### src/rtl/timer_bank.sv
// timer_bank: a bank of CHANNELS independent down-counters that share one prescaler.
//
// Each channel has its own state:
//   - a count and a reload value, both loaded from DATA;
//   - a control pair {auto_reload, enable};
//   - a sticky timeout flag.
// The per-channel flags and their OR go to the control unit for preemption and
// interrupt sequencing. CHANNELS=1, PRESCALE=1, RESET_CTRL=2'b01 behaves like the
// original single countdown timer.
//
// Ports:
//   clk            system clock; all state changes on the rising edge
//   reset          synchronous, active-high
//   DATA           bus value for a count load or a ctrl write
//   timer_in       load count and reload of the selected channel from DATA
//   ctrl_in        write {auto_reload, enable} = DATA[1:0] of the selected channel
//   timeout_ack    clear the sticky timeout of the selected channel
//   timer_sel      channel index for timer_in / ctrl_in / timeout_ack
//   REG_OUT_TIMER  current counts; channel i is at [i*WIDTH +: WIDTH]
//   timeout        sticky per-channel expiry flags
//   timeout_any    OR of timeout
module timer_bank #(
  parameter int unsigned WIDTH      = 16,
  parameter int unsigned CHANNELS   = 4,
  parameter int unsigned SEL_W      = 2,
  parameter int unsigned PRESCALE   = 1,
  parameter logic [1:0]  RESET_CTRL = 2'b01
) (
  input  logic                      clk,
  input  logic                      reset,
  input  logic [WIDTH-1:0]          DATA,
  input  logic                      timer_in,
  input  logic                      ctrl_in,
  input  logic                      timeout_ack,
  input  logic [SEL_W-1:0]          timer_sel,
  output logic [CHANNELS*WIDTH-1:0] REG_OUT_TIMER,
  output logic [CHANNELS-1:0]       timeout,
  output logic                      timeout_any
);

  localparam int unsigned    PsW   = (PRESCALE > 1) ? $clog2(PRESCALE) : 1;
  localparam logic [PsW-1:0] PsMax = PsW'(PRESCALE - 1);
  localparam logic [WIDTH-1:0] CountOne = WIDTH'(1);

  // Prescaler. It runs freely from 0 to PRESCALE-1 and raises tick on the last value.
  logic [PsW-1:0] presc_q, presc_d;
  logic           tick;

  always_comb begin
    tick    = (presc_q == PsMax);
    presc_d = tick ? '0 : presc_q + 1'b1;
  end

  // Per-channel state.
  logic [WIDTH-1:0]    count_q  [CHANNELS];
  logic [WIDTH-1:0]    count_d  [CHANNELS];
  logic [WIDTH-1:0]    reload_q [CHANNELS];
  logic [WIDTH-1:0]    reload_d [CHANNELS];
  logic [1:0]          ctrl_q   [CHANNELS];  // {auto_reload, enable}
  logic [1:0]          ctrl_d   [CHANNELS];
  logic [CHANNELS-1:0] tmo_q, tmo_d;
  logic [CHANNELS-1:0] sel_hit;

  // An index of CHANNELS or above matches no channel, so such writes and acks do nothing.
  always_comb begin
    sel_hit = '0;
    for (int unsigned i = 0; i < CHANNELS; i++) begin
      sel_hit[i] = (32'(timer_sel) == i);
    end
  end

  always_comb begin
    tmo_d = tmo_q;
    for (int unsigned i = 0; i < CHANNELS; i++) begin
      count_d[i]  = count_q[i];
      reload_d[i] = reload_q[i];
      ctrl_d[i]   = ctrl_q[i];

      if (sel_hit[i] && ctrl_in) begin
        ctrl_d[i] = DATA[1:0];
      end

      // Apply the ack first, so that an expiry or a zero-load on the same edge
      // overrides it and leaves the flag set.
      if (sel_hit[i] && timeout_ack) begin
        tmo_d[i] = 1'b0;
      end

      if (sel_hit[i] && timer_in) begin
        count_d[i]  = DATA;
        reload_d[i] = DATA;
        tmo_d[i]    = (DATA == '0);
      end else if (tick && ctrl_q[i][0]) begin
        if (count_q[i] > CountOne) begin
          count_d[i] = count_q[i] - CountOne;
        end else if (count_q[i] == CountOne) begin
          tmo_d[i]   = 1'b1;
          count_d[i] = ctrl_q[i][1] ? reload_q[i] : '0;
        end
        // A count of zero holds. It never wraps.
      end
    end
  end

  always_ff @(posedge clk) begin
    if (reset) begin
      presc_q <= '0;
      tmo_q   <= '0;
      for (int unsigned i = 0; i < CHANNELS; i++) begin
        count_q[i]  <= '0;
        reload_q[i] <= '0;
        ctrl_q[i]   <= RESET_CTRL;
      end
    end else begin
      presc_q <= presc_d;
      tmo_q   <= tmo_d;
      for (int unsigned i = 0; i < CHANNELS; i++) begin
        count_q[i]  <= count_d[i];
        reload_q[i] <= reload_d[i];
        ctrl_q[i]   <= ctrl_d[i];
      end
    end
  end

  always_comb begin
    REG_OUT_TIMER = '0;
    for (int unsigned i = 0; i < CHANNELS; i++) begin
      REG_OUT_TIMER[i*WIDTH +: WIDTH] = count_q[i];
    end
    timeout     = tmo_q;
    timeout_any = |tmo_q;
  end

endmodule

### config.mk
export PLATFORM = ihp-sg13g2
export DESIGN_NAME = timer_bank
export DESIGN_NICKNAME = d
export VERILOG_FILES = /design/src/rtl/timer_bank.sv
export SDC_FILE = /design/constraint.sdc
export NUM_CORES = 1
export LEC_CHECK = 0
export ABC_AREA = 1
export BUFFER_PORTS_ARGS = -buffer_cell sg13g2_buf_2
export CORE_ASPECT_RATIO = 0.7
export CORE_MARGIN = 22
export CORE_UTILIZATION = 45
export CTS_BUF_LIST = sg13g2_buf_8
export DETAILED_ROUTE_END_ITERATION = 8
export GPL_ROUTABILITY_DRIVEN = 0
export PLACE_DENSITY = 0.74
export SYNTH_ARGS = -nofsm -noshare
export SYNTH_HDL_FRONTEND = slang
export SYNTH_SLANG_ARGS = --single-unit
export TNS_END_PERCENT = 100
### constraint.sdc
create_clock -name clk -period 1.7 [get_ports clk]
set_input_delay 0.255 -clock clk [delete_from_list [all_inputs] [get_ports clk]]
set_output_delay 0.255 -clock clk [all_outputs]
set_load 0.01 [all_outputs]
### ihp-sg13g2_excerpts/config.mk
# Some lines of ihp-sg13g2/config.mk
# The design's config.mk overrides what is set with ?=.
export DONT_USE_CELLS += \
sg13g2_lgcp_1 \
sg13g2_sighold \
sg13g2_slgcp_1 \
sg13g2_dfrbp_2
export IO_PLACER_V ?= Metal2
export IO_PLACER_H ?= Metal3
export CORE_MARGIN ?= 17.5
export PLACE_DENSITY ?= 0.65
export MIN_ROUTING_LAYER    ?= Metal2
export MAX_ROUTING_LAYER    ?= Metal5
### ihp-sg13g2_excerpts/tech.lef
# Some lines of ihp-sg13g2/lef/sg13g2_tech.lef
LAYER Metal2
  TYPE ROUTING ;
  DIRECTION VERTICAL ;
  PITCH 0.48 ;
  WIDTH 0.20 ;
END Metal2
LAYER Metal3
  TYPE ROUTING ;
  DIRECTION HORIZONTAL ;
  PITCH 0.42 ;
  WIDTH 0.20 ;
END Metal3
LAYER Metal4
  TYPE ROUTING ;
  DIRECTION VERTICAL ;
  PITCH 0.48 ;
  WIDTH 0.20 ;
END Metal4
LAYER Metal5
  TYPE ROUTING ;
  DIRECTION HORIZONTAL ;
  PITCH 0.42 ;
  WIDTH 0.20 ;
END Metal5
# Some lines of ihp-sg13g2/lef/sg13g2_stdcell.lef
SITE CoreSite
  CLASS CORE ;
  SIZE 0.48 BY 3.78 ;
END CoreSite
### ihp-sg13g2_excerpts/setRC.tcl
# Some lines of ihp-sg13g2/setRC.tcl
# kohm/um and pF/um, for estimates until the routed wires are extracted.
set_layer_rc -layer Metal2 -resistance 2.53519E-03 -capacitance 1.69121E-04
set_layer_rc -layer Metal3 -resistance 1.54329E-03 -capacitance 1.82832E-04
set_layer_rc -layer Metal4 -resistance 6.31424E-04 -capacitance 1.66454E-04
set_layer_rc -layer Metal5 -resistance 6.84051E-04 -capacitance 8.57431E-05
set_wire_rc -signal -resistance 2.07259E-03 -capacitance 1.73072E-04
set_wire_rc -clock -resistance 2.48603E-03 -capacitance 1.44812E-04
### ihp-sg13g2_excerpts/cells.lib
/* Excerpt of the cell library that the flow read, with its values unchanged. It holds, for a
   selection of cell families, the type with the most total area after synthesis (run 1). It also
   covers part of the worst setup path after layout (run 1). Some of that path's arcs have their
   delay table, with only the index points near the path's slews and loads. Everything else is left
   out. */
/* ihp-sg13g2/lib/sg13g2_stdcell_typ_1p20V_25C.lib */
library (sg13g2_stdcell_typ_1p20V_25C) {
  delay_model : table_lookup;
  capacitive_load_unit (1,pf);
  leakage_power_unit : "1pW";
  time_unit : "1ns";
  voltage_unit : "1V";
  nom_temperature : 25;
  nom_voltage : 1.2;
  operating_conditions (sg13g2_stdcell_typ_1p20V_25C) {
    process : 1;
    temperature : 25;
    voltage : 1.2;
  }
  lu_table_template (TIMING_DELAY_7x7ds1) {
    variable_1 : input_net_transition;
    variable_2 : total_output_net_capacitance;
  }
  cell (sg13g2_a21oi_1) {
    area : 9.072;
    cell_leakage_power : 114.477;
    pin (Y) {
      direction : "output";
      function : "!((A1*A2)+B1)";
      timing () {
        related_pin : "A1";
        timing_sense : negative_unate;
        timing_type : combinational;
        cell_fall (TIMING_DELAY_7x7ds1) {
          index_1 ("0.0186, 0.0966, 0.174");
          index_2 ("0.0234, 0.039, 0.0648");
          values ( \
            "0.134277, 0.198303, 0.303911", \
            "0.176287, 0.240891, 0.346468", \
            "0.213236, 0.281434, 0.38842" \
          );
        }
      }
    }
    pin (A1) {
      direction : "input";
      capacitance : 0.00301392;
      rise_capacitance : 0.00298592;
      fall_capacitance : 0.00304192;
    }
    pin (A2) {
      direction : "input";
      capacitance : 0.00304949;
      rise_capacitance : 0.00309582;
      fall_capacitance : 0.00300316;
    }
    pin (B1) {
      direction : "input";
      capacitance : 0.00287829;
      rise_capacitance : 0.0029488;
      fall_capacitance : 0.00280779;
    }
  }
  cell (sg13g2_dfrbpq_1) {
    area : 48.9888;
    cell_leakage_power : 510.516;
    pin (Q) {
      direction : "output";
      function : "IQ";
      timing () {
        related_pin : "CLK";
        timing_sense : non_unate;
        timing_type : rising_edge;
        cell_fall (TIMING_DELAY_7x7ds1) {
          index_1 ("0.0186, 0.0966");
          index_2 ("0.0234, 0.039");
          values ( \
            "0.209118, 0.243731", \
            "0.246853, 0.281603" \
          );
        }
      }
    }
    pin (CLK) {
      direction : "input";
      capacitance : 0.00276968;
      rise_capacitance : 0.00296935;
      fall_capacitance : 0.00253673;
    }
    pin (D) {
      direction : "input";
      capacitance : 0.00141962;
      rise_capacitance : 0.00140953;
      fall_capacitance : 0.00142972;
    }
    pin (RESET_B) {
      direction : "input";
      capacitance : 0.00508666;
      rise_capacitance : 0.00509659;
      fall_capacitance : 0.00507838;
    }
    ff (IQ,IQN) {
      clear : "RESET_B'";
      clocked_on : "CLK";
      next_state : "D";
    }
  }
  cell (sg13g2_inv_2) {
    area : 7.2576;
    pin (Y) {
      direction : "output";
      function : "!(A)";
      timing () {
        related_pin : "A";
        timing_sense : negative_unate;
        timing_type : combinational;
        cell_fall (TIMING_DELAY_7x7ds1) {
          index_1 ("0.0966, 0.174, 0.3294");
          index_2 ("0.001, 0.0468");
          values ( \
            "0.0342181, 0.117249", \
            "0.0429622, 0.15119", \
            "0.0539328, 0.201876" \
          );
        }
      }
    }
    pin (A) {
      direction : "input";
      capacitance : 0.00567488;
      rise_capacitance : 0.0057764;
      fall_capacitance : 0.00557335;
    }
  }
  cell (sg13g2_nand2_1) {
    area : 7.2576;
    cell_leakage_power : 81.2456;
    pin (Y) {
      direction : "output";
      function : "!(A*B)";
    }
    pin (A) {
      direction : "input";
      capacitance : 0.00288593;
      rise_capacitance : 0.00292764;
      fall_capacitance : 0.00284422;
    }
    pin (B) {
      direction : "input";
      capacitance : 0.00297812;
      rise_capacitance : 0.00309603;
      fall_capacitance : 0.0028602;
    }
  }
  cell (sg13g2_nor2_1) {
    area : 7.2576;
    cell_leakage_power : 82.9235;
    pin (Y) {
      direction : "output";
      function : "!(A+B)";
      timing () {
        related_pin : "B";
        timing_sense : negative_unate;
        timing_type : combinational;
        cell_fall (TIMING_DELAY_7x7ds1) {
          index_1 ("0.174, 0.3294");
          index_2 ("0.001, 0.0234, 0.039");
          values ( \
            "0.0545436, 0.154157, 0.198188", \
            "0.0688692, 0.205559, 0.262306" \
          );
        }
      }
    }
    pin (A) {
      direction : "input";
      capacitance : 0.00304068;
      rise_capacitance : 0.00301218;
      fall_capacitance : 0.00306918;
    }
    pin (B) {
      direction : "input";
      capacitance : 0.00291906;
      rise_capacitance : 0.00299277;
      fall_capacitance : 0.00284534;
    }
  }
}
[Cells and area after synthesis (run 1), for the excerpt's cell types]
Instances and area
  dfrbpq_1: number 141, area of all instances 6907.4 um^2
  nand2_1: number 233, area of all instances 1691.0 um^2
  a21oi_1: number 170, area of all instances 1542.2 um^2
  nor2_1: number 177, area of all instances 1284.6 um^2
  inv_2: number 3, area of all instances 21.8 um^2
  other types (31): number 445, area of all instances 4258.3 um^2
  all cells: number 1169, area of all instances 15705.3 um^2

[Worst setup path after layout (run 1), arc by arc]
Extracted parasitics: loads include the wires, and delays are computed at the effective capacitance, not at the whole load.
Start of the path
  path type: register -> register
  launch clock arrival: 0.3065 ns
Arc by arc
  dfrbpq_1: arc CLK -> Q, edge in and out rise -> fall, wire delay to the input 0.0000 ns, slew at the input 0.0270 ns, load capacitance 0.0249 pF, cell delay 0.2164 ns, arrival at the output 0.5229 ns
  nor3_1: arc A -> Y, edge in and out fall -> rise, wire delay to the input 0.0002 ns, slew at the input 0.0822 ns, load capacitance 0.0104 pF, cell delay 0.1814 ns, arrival at the output 0.7046 ns
  nand2b_1: arc B -> Y, edge in and out rise -> fall, wire delay to the input 0.0001 ns, slew at the input 0.1658 ns, load capacitance 0.0168 pF, cell delay 0.1596 ns, arrival at the output 0.8642 ns
  nor3_2: arc A -> Y, edge in and out fall -> rise, wire delay to the input 0.0003 ns, slew at the input 0.1237 ns, load capacitance 0.0116 pF, cell delay 0.1485 ns, arrival at the output 1.0130 ns
  a21oi_1: arc A1 -> Y, edge in and out rise -> fall, wire delay to the input 0.0001 ns, slew at the input 0.1206 ns, load capacitance 0.0239 pF, cell delay 0.1898 ns, arrival at the output 1.2029 ns
  nand2_2: arc B -> Y, edge in and out fall -> rise, wire delay to the input 0.0002 ns, slew at the input 0.1602 ns, load capacitance 0.0376 pF, cell delay 0.1409 ns, arrival at the output 1.3440 ns
  inv_2: arc A -> Y, edge in and out rise -> fall, wire delay to the input 0.0006 ns, slew at the input 0.1143 ns, load capacitance 0.0304 pF, cell delay 0.0928 ns, arrival at the output 1.4374 ns
  nor3_1: arc A -> Y, edge in and out fall -> rise, wire delay to the input 0.0003 ns, slew at the input 0.0728 ns, load capacitance 0.0191 pF, cell delay 0.2562 ns, arrival at the output 1.6938 ns
  nor2_1: arc B -> Y, edge in and out rise -> fall, wire delay to the input 0.0004 ns, slew at the input 0.2684 ns, load capacitance 0.0032 pF, cell delay 0.0751 ns, arrival at the output 1.7693 ns
End of the path
  arrival: 1.7694 ns
  data required time: 1.8800 ns
  setup slack: 0.1107 ns

==> results of run 1 <==
==> layer usage <==
layer / track usage, % / vias to the layer above / wire, µm
Metal1: - / 4429 / -
Metal2: 21.3 / 3750 / 18000
Metal5: 0.102 / - / 164
Metal4: 0.166 / 9 / 1170
Metal3: 15.3 / 214 / 16900
==> final cells by class <==
type | count | area [µm²] | area share [%]
Clock buffer | 49 | 1160 | 6.14
Tie cell | 142 | 1030 | 5.48
Inverter | 91 | 524 | 2.79
Clock inverter | 13 | 70.8 | 0.376
Multi-Input combinational cell | 866 | 7510 | 39.9
Sequential cell | 141 | 6910 | 36.7
Timing Repair Buffer | 198 | 1620 | 8.62
==> kinds of logic (layout without fill, tap and decap cells) <==
family	after synthesis	count (layout)	share of synthesized area (%)
simple gates	568	568	29.2
compound gates	269	269	15.9
buf+inv	160	351	8.11
flops	141	141	44.0
xor+xnor	29	29	2.68
other cells	2	142	0.0924
==> how the worst max path moves through the flow <==
stage                     slack (ns)                         from  cells past startpoint                           to
after floorplan                 0.35   count_q[1][0]$_SDFFE_PP0P_                     11   count_q[1][9]$_SDFFE_PP0P_
after global placement          0.14   count_q[3][8]$_SDFFE_PP0P_                     10   count_q[3][3]$_SDFFE_PP0P_
after detailed placement        0.04   count_q[3][8]$_SDFFE_PP0P_                     10   count_q[3][3]$_SDFFE_PP0P_
after CTS                       0.09   count_q[2][0]$_SDFFE_PP0P_                     12   count_q[2][5]$_SDFFE_PP0P_
after global routing           -0.01   count_q[3][8]$_SDFFE_PP0P_                     10   count_q[3][3]$_SDFFE_PP0P_
final                           0.11  count_q[2][12]$_SDFFE_PP0P_                      8  count_q[2][15]$_SDFFE_PP0P_
==> through the flow <==
stage	cell area [µm²]	total power (W)
global placement	17600	0.00825
finish	18800	0.0116
detailed placement	17600	0.00830
CTS	18800	0.0116
floorplan	16700	0.00759
global route	18800	0.0122
==> power by group through the flow <==
stage,Clock (W),Sequential [W],Combinational (W)
2_1_floorplan,0,0.00529,0.00230
3_3_place_gp,0,0.00530,0.00295
3_5_place_dp,0,0.00531,0.00299
4_1_cts,0.00326,0.00528,0.00303
5_1_grt,0.00342,0.00532,0.00342
6_report,0.00325,0.00527,0.00307
==> cell usage in the layout, fill, tap and decap left out <==
master	count
sg13g2_a21o_1	1
sg13g2_buf_8	49
sg13g2_nand2_1	233
sg13g2_nand4_1	9
sg13g2_inv_8	1
sg13g2_or4_1	1
sg13g2_nand3_1	65
sg13g2_nor2_2	10
sg13g2_and2_1	1
sg13g2_o21ai_1	85
sg13g2_nor4_1	2
sg13g2_nand2b_1	17
sg13g2_xnor2_1	23
sg13g2_buf_2	102
sg13g2_inv_1	98
sg13g2_nand2b_2	2
sg13g2_tiehi	141
sg13g2_a21oi_2	6
sg13g2_inv_2	3
sg13g2_nor3_2	6
sg13g2_tielo	1
sg13g2_nand2_2	13
sg13g2_and3_1	1
sg13g2_inv_4	2
sg13g2_nor2b_1	10
sg13g2_nor3_1	7
sg13g2_nor2b_2	1
sg13g2_a22oi_1	3
sg13g2_a21oi_1	170
sg13g2_nand3b_1	13
sg13g2_buf_1	96
sg13g2_xor2_1	6
sg13g2_nor2_1	177
sg13g2_a221oi_1	4
sg13g2_dfrbpq_1	141
==> state kept, by name, indices dropped and copies added (netlist names) <==
register,count
reload_q,64
timeout,4
presc_q,1
count_q,64
ctrl_q,8
==> repair_timing <==
action	in CTS	in global routing
setup buffers	1	0
endpoints found under the setup margin	1	13
gates resized for setup	0	4
pin swaps	1	1
==> impl_metrics.prom, run 1 <==
# TYPE chip_impl_metric gauge
chip_impl_info{name="outcome",value="complete, but fails checks"} 1
chip_impl_info{name="failing_checks",value="max-fanout violations"} 1
chip_impl_metric{name="route.antenna.remaining_nets",unit=""} 0
chip_impl_info{name="timing.rr.start",value="count_q[2][12]$_SDFFE_PP0P_"} 1
chip_impl_metric{name="reg2reg_setup_slack",unit="ns"} 0.11
chip_impl_metric{name="clockBufferDepth",unit=""} 3
chip_impl_info{name="timing.critical_path.cells",value="nor3_1 > nand2b_1 > nor3_2 > a21oi_1 > nand2_2 > inv_2 > nor3_1 > nor2_1"} 1
chip_impl_metric{name="power.share.sequential",unit="%"} 45.5
chip_impl_metric{name="cts_buffers",unit=""} 49
chip_impl_metric{name="synth.top_cell.area_share",unit="%"} 44.0
chip_impl_metric{name="irDropWorstVdd",unit="mV"} 19.4
chip_impl_metric{name="initial_core_util",unit="%"} 45.4
chip_impl_info{name="synth_top_cells_by_area",value="sg13g2_dfrbpq_1 (44%), sg13g2_nand2_1 (11%), sg13g2_a21oi_1 (9.8%), sg13g2_nor2_1 (8.2%), sg13g2_o21ai_1 (4.9%)"} 1
chip_impl_info{name="yosys.cell_count.top_type",value="sg13g2_nand2_1"} 1
chip_impl_metric{name="power.share.clock",unit="%"} 28.0
chip_impl_metric{name="wl",unit="µm"} 36200
chip_impl_metric{name="detailedRoute.firstPassIterationCount",unit=""} 8
chip_impl_metric{name="route.detailed.wl_per_inst",unit="µm"} 24.2
chip_impl_info{name="worst_case_hold_path_end_point",value="reload_q[1][11]$_SDFFE_PP0P_"} 1
chip_impl_metric{name="detail_route.vias_per_cell",unit=""} 5.60
chip_impl_metric{name="ys_warn_count",unit=""} 1
chip_impl_info{name="hold_path.class",value="in -> reg"} 1
chip_impl_metric{name="dp.cells",unit=""} 1437
chip_impl_metric{name="core_region_area",unit="µm²"} 34600
chip_impl_metric{name="yosys_register_bits",unit=""} 141
chip_impl_metric{name="syn2layout_area_growth",unit="%"} 19.8
chip_impl_metric{name="tapcell.inserted",unit=""} 0
chip_impl_metric{name="max_slew_margin",unit="%"} 88.5
chip_impl_metric{name="power-per-cell-area",unit="nW/µm²"} 616
chip_impl_metric{name="final.setup_skew",unit="ns"} 0.00828
chip_impl_metric{name="worstHoldPathCells",unit=""} 2
chip_impl_metric{name="finish.cell_count_without_fillers",unit=""} 1500
chip_impl_info{name="cts-root-buf",value="sg13g2_buf_8"} 1
chip_impl_metric{name="finalMaxSlewViolations",unit=""} 0
chip_impl_metric{name="cts_hold_repair_buffers",unit=""} 0
chip_impl_metric{name="fmaxAchievable",unit="MHz"} 629
chip_impl_info{name="setup_repair_after_global_routing_missed_its_margin",value="yes"} 1
chip_impl_metric{name="pin_count_of_the_biggest_net_entering_global_routing",unit=""} 17
chip_impl_info{name="worstHoldStart",value="reset"} 1
chip_impl_metric{name="fanout_violations",unit=""} 1
chip_impl_metric{name="io_buffers",unit=""} 91
chip_impl_metric{name="pwr-share-comb",unit="%"} 26.5
chip_impl_metric{name="fin_tns_setup",unit="ns"} 0
chip_impl_info{name="synth_ff_type",value="sg13g2_dfrbpq_1"} 1
chip_impl_metric{name="layout.filler_cells",unit=""} 2030
chip_impl_metric{name="cts.sinks",unit=""} 141
chip_impl_metric{name="grt_util_all_layers",unit="%"} 9.05
chip_impl_info{name="timing.critical_path.max_delay_family",value="simple AND/OR/NAND/NOR gates"} 1
chip_impl_metric{name="row_count",unit=""} 41
chip_impl_metric{name="synthCells",unit=""} 1169
chip_impl_metric{name="internal_power",unit="W"} 0.00830
chip_impl_info{name="crit-reg2reg-capture",value="count_q[2][15]$_SDFFE_PP0P_"} 1
chip_impl_metric{name="critical-path-max-stage-delay",unit="ns"} 0.26
chip_impl_metric{name="critical_path_buf_inv_count",unit=""} 1
chip_impl_info{name="crit_path_top_delay_cell",value="sg13g2_nor3_1"} 1
chip_impl_metric{name="post-place-ws",unit="ns"} 0.0352
chip_impl_metric{name="timing.final.crit_share",unit="%"} 93.5
chip_impl_metric{name="holdWs",unit="ns"} 0.150
chip_impl_metric{name="num_antenna_cells",unit=""} 0
chip_impl_metric{name="switching_share",unit="%"} 28.4
chip_impl_metric{name="chipWidth",unit="µm"} 267
chip_impl_info{name="setup.worst_path.start_class",value="flip-flop"} 1
chip_impl_metric{name="first_global_vias",unit=""} 8696
chip_impl_info{name="timing_worst_setup_path_type",value="reg -> reg"} 1
chip_impl_metric{name="timing_worst_slew_pin_value",unit="ns"} 0.288
chip_impl_metric{name="grt_pass1_wl",unit="µm"} 56700
chip_impl_metric{name="synth.yosys.seq_area_share",unit="%"} 44.0
chip_impl_info{name="worstSetupEndpointType",value="flip-flop"} 1
chip_impl_metric{name="cp_data_required_time",unit="ns"} 1.88
chip_impl_metric{name="nets",unit=""} 1512
chip_impl_metric{name="cellLeakagePower",unit="nW"} 1070
chip_impl_metric{name="worstSkewPairLatency",unit="ns"} 0.31
chip_impl_metric{name="critical_path.max_fanout",unit=""} 8
chip_impl_metric{name="layout-drive-gt1-share",unit="%"} 13.0
chip_impl_metric{name="p_sw",unit="W"} 0.00329
chip_impl_metric{name="chipHeight",unit="µm"} 200
chip_impl_info{name="ys_top_cells_by_count",value="sg13g2_nand2_1 (233), sg13g2_nor2_1 (177), sg13g2_a21oi_1 (170)"} 1
chip_impl_metric{name="cts_htree_levels",unit=""} 5
chip_impl_metric{name="detail_route.drc_violations",unit=""} 0
chip_impl_metric{name="io-pin-count",unit=""} 92
chip_impl_metric{name="fin_ws",unit="ns"} 0.111
chip_impl_metric{name="floorplan.die_area",unit="µm²"} 53500
chip_impl_metric{name="drt_iter0_markers",unit=""} 447
chip_impl_info{name="clock_tree_from_tritoncts",value="built"} 1
chip_impl_metric{name="final_core_util",unit="%"} 54.4
chip_impl_metric{name="detailedPlacementHpwl",unit="µm"} 28900
chip_impl_metric{name="post-route-min-period",unit="ns"} 1.59
chip_impl_metric{name="hold_viol",unit=""} 0
chip_impl_info{name="most_numerous_cell_on_the_critical_path",value="sg13g2_nor3_1"} 1
chip_impl_metric{name="reg2reg_depth",unit=""} 8
chip_impl_metric{name="finalSetupViolations",unit=""} 0
chip_impl_metric{name="max-cap-violations",unit=""} 0
chip_impl_metric{name="grt_overflow",unit=""} 0
chip_impl_metric{name="syn_avg_cell_area",unit="µm²"} 13.4
chip_impl_metric{name="netlist_area",unit="µm²"} 15700
chip_impl_metric{name="dr_total_vias",unit=""} 8402
chip_impl_metric{name="clkTransAtPathRegs",unit="ns"} 0.03
chip_impl_metric{name="yosysUniqueCellTypes",unit=""} 36
chip_impl_info{name="netlist.top_cell.by_area",value="sg13g2_dfrbpq_1"} 1
chip_impl_metric{name="cp_data_arrival_time",unit="ns"} 1.77
chip_impl_metric{name="antenna_found_initial",unit=""} 0
Note: power is estimated with default switching activity, not from simulation.
==> run 2: changes to the inputs <==
--- a/config.mk
+++ b/config.mk
@@ -7,13 +7,14 @@
 export LEC_CHECK = 0
 export ABC_AREA = 1
 export BUFFER_PORTS_ARGS = -buffer_cell sg13g2_buf_2
+export CAP_MARGIN = 20
 export CORE_ASPECT_RATIO = 0.7
 export CORE_MARGIN = 22
-export CORE_UTILIZATION = 45
+export CORE_UTILIZATION = 51
 export CTS_BUF_LIST = sg13g2_buf_8
 export DETAILED_ROUTE_END_ITERATION = 8
 export GPL_ROUTABILITY_DRIVEN = 0
-export PLACE_DENSITY = 0.74
+export PLACE_DENSITY = 0.82
 export SYNTH_ARGS = -nofsm -noshare
 export SYNTH_HDL_FRONTEND = slang
 export SYNTH_SLANG_ARGS = --single-unit
==> run 2 against run 1 <==
  * The flow still finishes with violations (max-fanout violations)
  * Sequential power is essentially flat
  * Fmax grew 0.89%
  * Core utilization up 8.1 points
  * Clock skew fell by 0.0028 ns
  * Largest cell class unchanged
  * Wire length decreased by 0.92%
  * Highest routed layer unchanged
  * Combinational power is essentially flat
  * Critical path depth increased by 2
  * Sequential share of layout area about the same
  * Via count increased by 2.3%
  * Global-route usage grew 0.63 points
==> impl_metrics.prom, run 2 (same netlist as run 1, synthesis figures left out) <==
# TYPE chip_impl_metric gauge
chip_impl_info{name="hold_path.class",value="in -> reg"} 1
chip_impl_metric{name="cp_data_required_time",unit="ns"} 1.86
chip_impl_metric{name="cts_buffers",unit=""} 49
chip_impl_info{name="crit-reg2reg-capture",value="count_q[0][5]$_SDFFE_PP0P_"} 1
chip_impl_metric{name="dr_total_vias",unit=""} 8592
chip_impl_metric{name="reg2reg_depth",unit=""} 10
chip_impl_metric{name="io_buffers",unit=""} 91
chip_impl_metric{name="timing.final.crit_share",unit="%"} 92.7
chip_impl_info{name="startpoint_of_the_worst_setup_timing_path",value="count_q[0][12]$_SDFFE_PP0P_"} 1
chip_impl_info{name="clock_tree_from_tritoncts",value="built"} 1
chip_impl_metric{name="reg2reg_setup_slack",unit="ns"} 0.12
chip_impl_metric{name="fmaxAchievable",unit="MHz"} 635
chip_impl_metric{name="post-place-ws",unit="ns"} 0.0768
chip_impl_metric{name="floorplan.die_area",unit="µm²"} 48400
chip_impl_metric{name="antenna_found_initial",unit=""} 0
chip_impl_metric{name="chipWidth",unit="µm"} 254
chip_impl_metric{name="drt_iter0_markers",unit=""} 464
chip_impl_metric{name="grt_util_all_layers",unit="%"} 9.68
chip_impl_metric{name="layout-drive-gt1-share",unit="%"} 12.8
chip_impl_metric{name="critical-path-max-stage-delay",unit="ns"} 0.21
chip_impl_metric{name="route.detailed.wl_per_inst",unit="µm"} 24.0
chip_impl_metric{name="detailedPlacementHpwl",unit="µm"} 28000
chip_impl_metric{name="irDropWorstVdd",unit="mV"} 12.5
chip_impl_info{name="outcome",value="complete, but fails checks"} 1
chip_impl_metric{name="route.antenna.remaining_nets",unit=""} 0
chip_impl_info{name="most_numerous_cell_on_the_critical_path",value="sg13g2_nor2_1"} 1
chip_impl_metric{name="cts_htree_levels",unit=""} 5
chip_impl_metric{name="core_region_area",unit="µm²"} 30100
chip_impl_metric{name="detail_route.drc_violations",unit=""} 0
chip_impl_metric{name="cts.sinks",unit=""} 141
chip_impl_metric{name="worstSkewPairLatency",unit="ns"} 0.30
chip_impl_metric{name="cts_hold_repair_buffers",unit=""} 0
chip_impl_metric{name="cellLeakagePower",unit="nW"} 798
chip_impl_metric{name="fanout_violations",unit=""} 1
chip_impl_metric{name="fin_tns_setup",unit="ns"} 0
chip_impl_metric{name="hold_viol",unit=""} 0
chip_impl_metric{name="initial_core_util",unit="%"} 52.2
chip_impl_metric{name="finalSetupViolations",unit=""} 0
chip_impl_metric{name="detail_route.vias_per_cell",unit=""} 5.75
chip_impl_info{name="most-common-layout-cells",value="sg13g2_nand2_1 (233), sg13g2_nor2_1 (176), sg13g2_a21oi_1 (170), sg13g2_dfrbpq_1 (141), sg13g2_tiehi (141)"} 1
chip_impl_metric{name="row_count",unit=""} 38
chip_impl_metric{name="max-cap-violations",unit=""} 0
chip_impl_metric{name="first_global_vias",unit=""} 8478
chip_impl_info{name="timing.rr.start",value="count_q[0][12]$_SDFFE_PP0P_"} 1
chip_impl_metric{name="num_antenna_cells",unit=""} 0
chip_impl_metric{name="tapcell.inserted",unit=""} 0
chip_impl_metric{name="clockBufferDepth",unit=""} 3
chip_impl_info{name="setup_repair_after_global_routing_missed_its_margin",value="no"} 1
chip_impl_metric{name="clkTransAtPathRegs",unit="ns"} 0.02
chip_impl_metric{name="grt_overflow",unit=""} 0
chip_impl_info{name="failing_checks",value="max-fanout violations"} 1
chip_impl_info{name="layout_commonest_cell",value="sg13g2_nand2_1"} 1
chip_impl_metric{name="syn2layout_area_growth",unit="%"} 19.7
chip_impl_metric{name="critical_path.max_fanout",unit=""} 7
chip_impl_metric{name="timing_worst_slew_pin_value",unit="ns"} 0.322
chip_impl_info{name="biggestRegsByFlops",value="count_q (64), reload_q (64), ctrl_q (8)"} 1
chip_impl_metric{name="grt_pass1_wl",unit="µm"} 55300
chip_impl_info{name="timing.critical_path.cells",value="nor2_1 > nand2_1 > nor2_1 > nand4_1 > nor2b_1 > nor2_1 > nand2_2 > buf_2 > o21ai_1 > a21oi_1"} 1
chip_impl_metric{name="finalMaxSlewViolations",unit=""} 0
chip_impl_metric{name="max_slew_margin",unit="%"} 87.2
chip_impl_metric{name="layout.filler_cells",unit=""} 1621
chip_impl_metric{name="fin_ws",unit="ns"} 0.125
chip_impl_info{name="worstSetupEndpointType",value="flip-flop"} 1
chip_impl_metric{name="pin_count_of_the_biggest_net_entering_global_routing",unit=""} 17
chip_impl_metric{name="final_core_util",unit="%"} 62.5
chip_impl_metric{name="nets",unit=""} 1507
chip_impl_metric{name="power-per-cell-area",unit="nW/µm²"} 615
chip_impl_metric{name="chipHeight",unit="µm"} 191
chip_impl_info{name="setup.worst_path.start_class",value="flip-flop"} 1
chip_impl_metric{name="wl",unit="µm"} 35900
chip_impl_info{name="critical_path.endpoint",value="count_q[0][5]$_SDFFE_PP0P_"} 1
chip_impl_metric{name="io-pin-count",unit=""} 92
chip_impl_metric{name="detailedRoute.firstPassIterationCount",unit=""} 5
chip_impl_metric{name="cp_data_arrival_time",unit="ns"} 1.74
chip_impl_metric{name="post-route-min-period",unit="ns"} 1.58
chip_impl_info{name="cts-root-buf",value="sg13g2_buf_8"} 1
chip_impl_metric{name="final.setup_skew",unit="ns"} 0.00546
chip_impl_metric{name="holdWs",unit="ns"} 0.168
chip_impl_info{name="crit_path_top_delay_cell",value="sg13g2_dfrbpq_1"} 1
chip_impl_info{name="timing_worst_setup_path_type",value="reg -> reg"} 1
run 2: cell types whose count changed in the layout (fill, tap and decap cells not counted):
cell / before / now
sg13g2_buf_1: 96 / 95
sg13g2_buf_2: 102 / 96
sg13g2_buf_4: 0 / 1
sg13g2_buf_8: 49 / 50
sg13g2_nor2_1: 177 / 176
sg13g2_nor2_2: 10 / 11
run 2: final cells by class:
cell class,instances,area [µm²],area share [%]
Clock inverter,13,70.8,0.376
Sequential cell,141,6910,36.7
Inverter,91,524,2.79
Timing Repair Buffer,193,1600,8.50
Tie cell,142,1030,5.48
Multi-Input combinational cell,866,7510,40.0
Clock buffer,49,1160,6.15
run 2: metal layers:
metal | part of all wire (%) | track usage (%) | vias to the layer above | wire length (µm)
Metal5 | 0.31 | 0 | - | 110
Metal4 | 4.4 | 0.456 | 11 | 1570
Metal3 | 46 | 16.0 | 281 | 16500
Metal2 | 49 | 23.1 | 3876 | 17700
Metal1 | - | - | 4424 | -
run 2: critical path, delay by kind of cell, from the launching register on:
| family | cells | cell delay, ns |
|---|---|---|
| AND/OR/NAND/NOR | 7 | 0.90 |
| flip-flops | 1 | 0.21 |
| AO/OA/AOI/OAI | 2 | 0.18 |
| buffers and inverters | 1 | 0.15 |
run 2: repair_timing:
item / 4_1_cts / 5_1_grt
setup buffers: 0 / 4
endpoints found under the setup margin: 0 / 31
gates resized for setup: 0 / 3
run 2: worst min path at each step:
stage	start	endpoint	slack, ns	cells after the start
after floorplan	reload_q[3][12]$_SDFFE_PP0P_	reload_q[3][12]$_SDFFE_PP0P_	0.28	2
after global placement	reload_q[3][15]$_SDFFE_PP0P_	reload_q[3][15]$_SDFFE_PP0P_	0.29	2
after detailed placement	reload_q[3][4]$_SDFFE_PP0P_	reload_q[3][4]$_SDFFE_PP0P_	0.29	2
final	DATA[8]	reload_q[2][8]$_SDFFE_PP0P_	0.17	3
after global routing	DATA[4]	reload_q[3][4]$_SDFFE_PP0P_	0.16	3
after CTS	DATA[4]	reload_q[3][4]$_SDFFE_PP0P_	0.15	3
run 2: where the power goes:
part           internal, W  switching (W)  total, W
logic              0.00117        0.00188   0.00305
registers          0.00500       0.000275   0.00527
clock network      0.00213        0.00111   0.00324
total              0.00829        0.00327    0.0116
run 2: metrics by stage:
stage	area (µm²)	instances	power, W
floorplan	16700	1309	0.00759
detailed placement	17500	1429	0.00828
CTS	18800	1491	0.0115
global placement	17500	1429	0.00821
global route	18800	1495	0.0121
finish	18800	1495	0.0116
==> run 3: changes to the inputs <==
--- a/config.mk
+++ b/config.mk
@@ -5,7 +5,6 @@
 export SDC_FILE = /design/constraint.sdc
 export NUM_CORES = 1
 export LEC_CHECK = 0
-export ABC_AREA = 1
 export BUFFER_PORTS_ARGS = -buffer_cell sg13g2_buf_2
 export CAP_MARGIN = 20
 export CORE_ASPECT_RATIO = 0.7
==> run 3 against run 2 <==
  * The run still ends with max-fanout violations unresolved
  * Critical path type unchanged
  * Die area is 0.19% lower
  * Highest routed layer unchanged
  * Via count up 1.4%
  * Wire length increased by 4.7%
  * Critical endpoint is now count_q[3][0]$_SDFFE_PP0P_
  * Synthesized cell count fell by 9.4%
  * Combinational power down 30%
  * Sequential cell count is the same
==> impl_metrics.prom, run 3 <==
# TYPE chip_impl_metric gauge
chip_impl_info{name="timing.rr.start",value="count_q[3][1]$_SDFFE_PP0P_"} 1
chip_impl_metric{name="num_antenna_cells",unit=""} 0
chip_impl_info{name="outcome",value="complete, but fails checks"} 1
chip_impl_metric{name="netlist_area",unit="µm²"} 15700
chip_impl_info{name="layout_commonest_cell",value="sg13g2_nand2_1"} 1
chip_impl_metric{name="cp_data_arrival_time",unit="ns"} 1.75
chip_impl_metric{name="cellLeakagePower",unit="nW"} 811
chip_impl_metric{name="route.antenna.remaining_nets",unit=""} 0
chip_impl_info{name="yosys.cell_count.top_type",value="sg13g2_nand2_1"} 1
chip_impl_metric{name="max-cap-violations",unit=""} 0
chip_impl_metric{name="detailedRoute.firstPassIterationCount",unit=""} 7
chip_impl_metric{name="cts.sinks",unit=""} 141
chip_impl_info{name="most-common-layout-cells",value="sg13g2_nand2_1 (189), sg13g2_a21oi_1 (149), sg13g2_dfrbpq_1 (141), sg13g2_tiehi (141), sg13g2_buf_1 (118)"} 1
chip_impl_metric{name="finalSetupViolations",unit=""} 0
chip_impl_metric{name="power.share.clock",unit="%"} 30.8
chip_impl_metric{name="route.detailed.wl_per_inst",unit="µm"} 27.4
chip_impl_metric{name="post-route-min-period",unit="ns"} 1.60
chip_impl_metric{name="core_region_area",unit="µm²"} 30100
chip_impl_info{name="synth_ff_type",value="sg13g2_dfrbpq_1"} 1
chip_impl_info{name="biggestRegsByFlops",value="count_q (64), reload_q (64), ctrl_q (8)"} 1
chip_impl_info{name="crit-reg2reg-capture",value="count_q[3][0]$_SDFFE_PP0P_"} 1
chip_impl_metric{name="pin_count_of_the_biggest_net_entering_global_routing",unit=""} 17
chip_impl_metric{name="reg2reg_depth",unit=""} 7
chip_impl_metric{name="chipWidth",unit="µm"} 254
chip_impl_metric{name="io-pin-count",unit=""} 92
chip_impl_metric{name="tapcell.inserted",unit=""} 0
chip_impl_metric{name="antenna_found_initial",unit=""} 0
chip_impl_metric{name="wl",unit="µm"} 37600
chip_impl_metric{name="synth.yosys.seq_area_share",unit="%"} 44.1
chip_impl_metric{name="grt_util_all_layers",unit="%"} 10.2
chip_impl_metric{name="dr_total_vias",unit=""} 8709
chip_impl_metric{name="fanout_violations",unit=""} 1
chip_impl_metric{name="cts_htree_levels",unit=""} 5
chip_impl_metric{name="ys_warn_count",unit=""} 1
chip_impl_metric{name="pwr-share-comb",unit="%"} 20.2
chip_impl_metric{name="drt_iter0_markers",unit=""} 676
chip_impl_metric{name="io_buffers",unit=""} 91
chip_impl_metric{name="holdWs",unit="ns"} 0.213
chip_impl_metric{name="reg2reg_setup_slack",unit="ns"} 0.10
chip_impl_metric{name="worstSkewPairLatency",unit="ns"} 0.30
chip_impl_metric{name="synth.top_cell.area_share",unit="%"} 44.1
chip_impl_metric{name="clkTransAtPathRegs",unit="ns"} 0.03
chip_impl_metric{name="irDropWorstVdd",unit="mV"} 11.4
chip_impl_metric{name="layout.filler_cells",unit=""} 1594
chip_impl_info{name="failing_checks",value="max-fanout violations"} 1
chip_impl_metric{name="fin_tns_setup",unit="ns"} 0
chip_impl_metric{name="grt_pass1_wl",unit="µm"} 57800
chip_impl_metric{name="row_count",unit=""} 38
chip_impl_metric{name="synthCells",unit=""} 1059
chip_impl_metric{name="fmaxAchievable",unit="MHz"} 625
chip_impl_metric{name="grt_overflow",unit=""} 0
chip_impl_metric{name="layout-drive-gt1-share",unit="%"} 12.7
chip_impl_metric{name="power-per-cell-area",unit="nW/µm²"} 567
chip_impl_metric{name="critical_path.max_fanout",unit=""} 8
chip_impl_metric{name="hold_viol",unit=""} 0
chip_impl_metric{name="max_slew_margin",unit="%"} 85.6
chip_impl_info{name="hold_path.class",value="in -> reg"} 1
chip_impl_info{name="startpoint_of_the_worst_setup_timing_path",value="count_q[3][1]$_SDFFE_PP0P_"} 1
chip_impl_info{name="setup_repair_after_global_routing_missed_its_margin",value="no"} 1
chip_impl_metric{name="power.share.sequential",unit="%"} 49.0
chip_impl_metric{name="chipHeight",unit="µm"} 191
chip_impl_metric{name="switching_share",unit="%"} 25.0
chip_impl_metric{name="yosysUniqueCellTypes",unit=""} 40
chip_impl_info{name="synth_top_cells_by_area",value="sg13g2_dfrbpq_1 (44%), sg13g2_nand2_1 (8.8%), sg13g2_a21oi_1 (8.7%), sg13g2_o21ai_1 (5.4%), sg13g2_a221oi_1 (3.1%)"} 1
chip_impl_info{name="ys_top_cells_by_count",value="sg13g2_nand2_1 (189), sg13g2_a21oi_1 (150), sg13g2_dfrbpq_1 (141)"} 1
chip_impl_metric{name="syn2layout_area_growth",unit="%"} 18.4
chip_impl_metric{name="initial_core_util",unit="%"} 52.1
chip_impl_info{name="worstSetupEndpointType",value="flip-flop"} 1
chip_impl_metric{name="internal_power",unit="W"} 0.00789
chip_impl_info{name="clock_tree_from_tritoncts",value="built"} 1
chip_impl_info{name="netlist.top_cell.by_area",value="sg13g2_dfrbpq_1"} 1
chip_impl_info{name="critical_path.endpoint",value="count_q[3][0]$_SDFFE_PP0P_"} 1
chip_impl_metric{name="detail_route.drc_violations",unit=""} 0
chip_impl_info{name="setup.worst_path.start_class",value="flip-flop"} 1
chip_impl_metric{name="detail_route.vias_per_cell",unit=""} 6.35
chip_impl_metric{name="cp_data_required_time",unit="ns"} 1.85
chip_impl_metric{name="detailedPlacementHpwl",unit="µm"} 28600
chip_impl_metric{name="final.setup_skew",unit="ns"} 0.00840
chip_impl_metric{name="first_global_vias",unit=""} 8577
chip_impl_metric{name="cts_buffers",unit=""} 49
chip_impl_metric{name="timing.final.crit_share",unit="%"} 94.1
chip_impl_info{name="timing_worst_setup_path_type",value="reg -> reg"} 1
chip_impl_metric{name="yosys_register_bits",unit=""} 141
chip_impl_metric{name="timing_worst_slew_pin_value",unit="ns"} 0.362
chip_impl_metric{name="nets",unit=""} 1383
chip_impl_metric{name="syn_avg_cell_area",unit="µm²"} 14.8
chip_impl_metric{name="p_sw",unit="W"} 0.00262
chip_impl_metric{name="finalMaxSlewViolations",unit=""} 0
chip_impl_info{name="cts-root-buf",value="sg13g2_buf_8"} 1
chip_impl_metric{name="floorplan.die_area",unit="µm²"} 48300
chip_impl_metric{name="clockBufferDepth",unit=""} 3
## run 3: cell types whose count changed after synthesis, sizes merged, moves of 24 or more
cell,previous run,this run
nand2,246,193
buf,69,109
a21oi,176,151
nor3,13,37
nor2,187,39
inv,91,26
a221oi,4,34
and2,1,30
## run 3: metrics by stage
| stage | std cells | instance area (µm²) | power [W] | utilization (%) | worst slack (ns) |
|---|---|---|---|---|---|
| finish | 1371 | 18600 | 0.0105 | 61.7 | 0.100 |
| CTS | 1370 | 18500 | 0.0105 | 61.6 | 0.0606 |
| global route | 1371 | 18600 | 0.0109 | 61.7 | 0.00817 |
| floorplan | 1199 | 16700 | 0.00666 | - | 0.257 |
| global placement | 1308 | 17300 | 0.00718 | 57.5 | 0.206 |
| detailed placement | 1308 | 17300 | 0.00724 | 57.5 | 0.114 |
## run 3: worst min path at each step
stage	startpoint	endpoint	slack, ns	cells past startpoint
floorplan	reload_q[2][5]$_SDFFE_PP0P_	reload_q[2][5]$_SDFFE_PP0P_	0.27	2
global placement	reload_q[2][9]$_SDFFE_PP0P_	reload_q[2][9]$_SDFFE_PP0P_	0.28	2
detailed placement	reload_q[2][1]$_SDFFE_PP0P_	reload_q[2][1]$_SDFFE_PP0P_	0.29	2
CTS	DATA[1]	count_q[0][1]$_SDFFE_PP0P_	0.20	3
global route	DATA[13]	reload_q[0][13]$_SDFFE_PP0P_	0.19	3
finish	DATA[0]	reload_q[0][0]$_SDFFE_PP0P_	0.21	3
## run 3: what timing repair did
item,CTS,global route
endpoints found under the setup margin,0,25
resized for setup,0,3
hold buffers,0,0
setup buffers,0,1
## run 3: cell type report
class                      count  area (µm²)  area share [%]
inverter                      26         142           0.763
tie                          142        1030            5.56
timing repair buffer         219        1790            9.64
multi-input combinational    781        7460            40.2
clock buffer                  49        1160            6.23
sequential                   141        6910            37.2
clock inverter                13        70.8           0.381
## run 3: routing by layer
layer	share of wire, %	track usage [%]	wire length (µm)	vias up
Metal3	45	16.4	17000	411
Metal2	48	25.0	18200	4011
Metal5	0.52	0.0994	195	-
Metal1	-	-	-	4269
Metal4	5.8	0.357	2160	18
## run 3: cells by family after synthesis
kind of cell              after synthesis  synth area share (%)
xor gates and xnor gates               17                  1.57
muxes                                   5                 0.579
other                                   2                0.0926
DFF                                   141                  44.1
buffers and inverters                 135                  8.36
and+or+nand+nor                       454                  25.9
AOI/OAI and AO/OA                     305                  19.4
## run 3: worst max-delay path, stage by stage, from the launching register on
cell,delay [ns]
sg13g2_dfrbpq_1,0.25
sg13g2_nor4_2,0.19
sg13g2_nand4_1,0.26
sg13g2_nor2_2,0.17
sg13g2_a21o_1,0.24
sg13g2_buf_1,0.14
sg13g2_nor3_1,0.06
sg13g2_nor3_1,0.13
## run 3: power by group through the flow
stage | Clock, W | Sequential, W | Combinational [W]
global placement | 0 | 0.00516 | 0.00202
finish | 0.00324 | 0.00515 | 0.00213
global route | 0.00341 | 0.00518 | 0.00234
floorplan | 0 | 0.00514 | 0.00152
detailed placement | 0 | 0.00518 | 0.00206
CTS | 0.00324 | 0.00514 | 0.00209
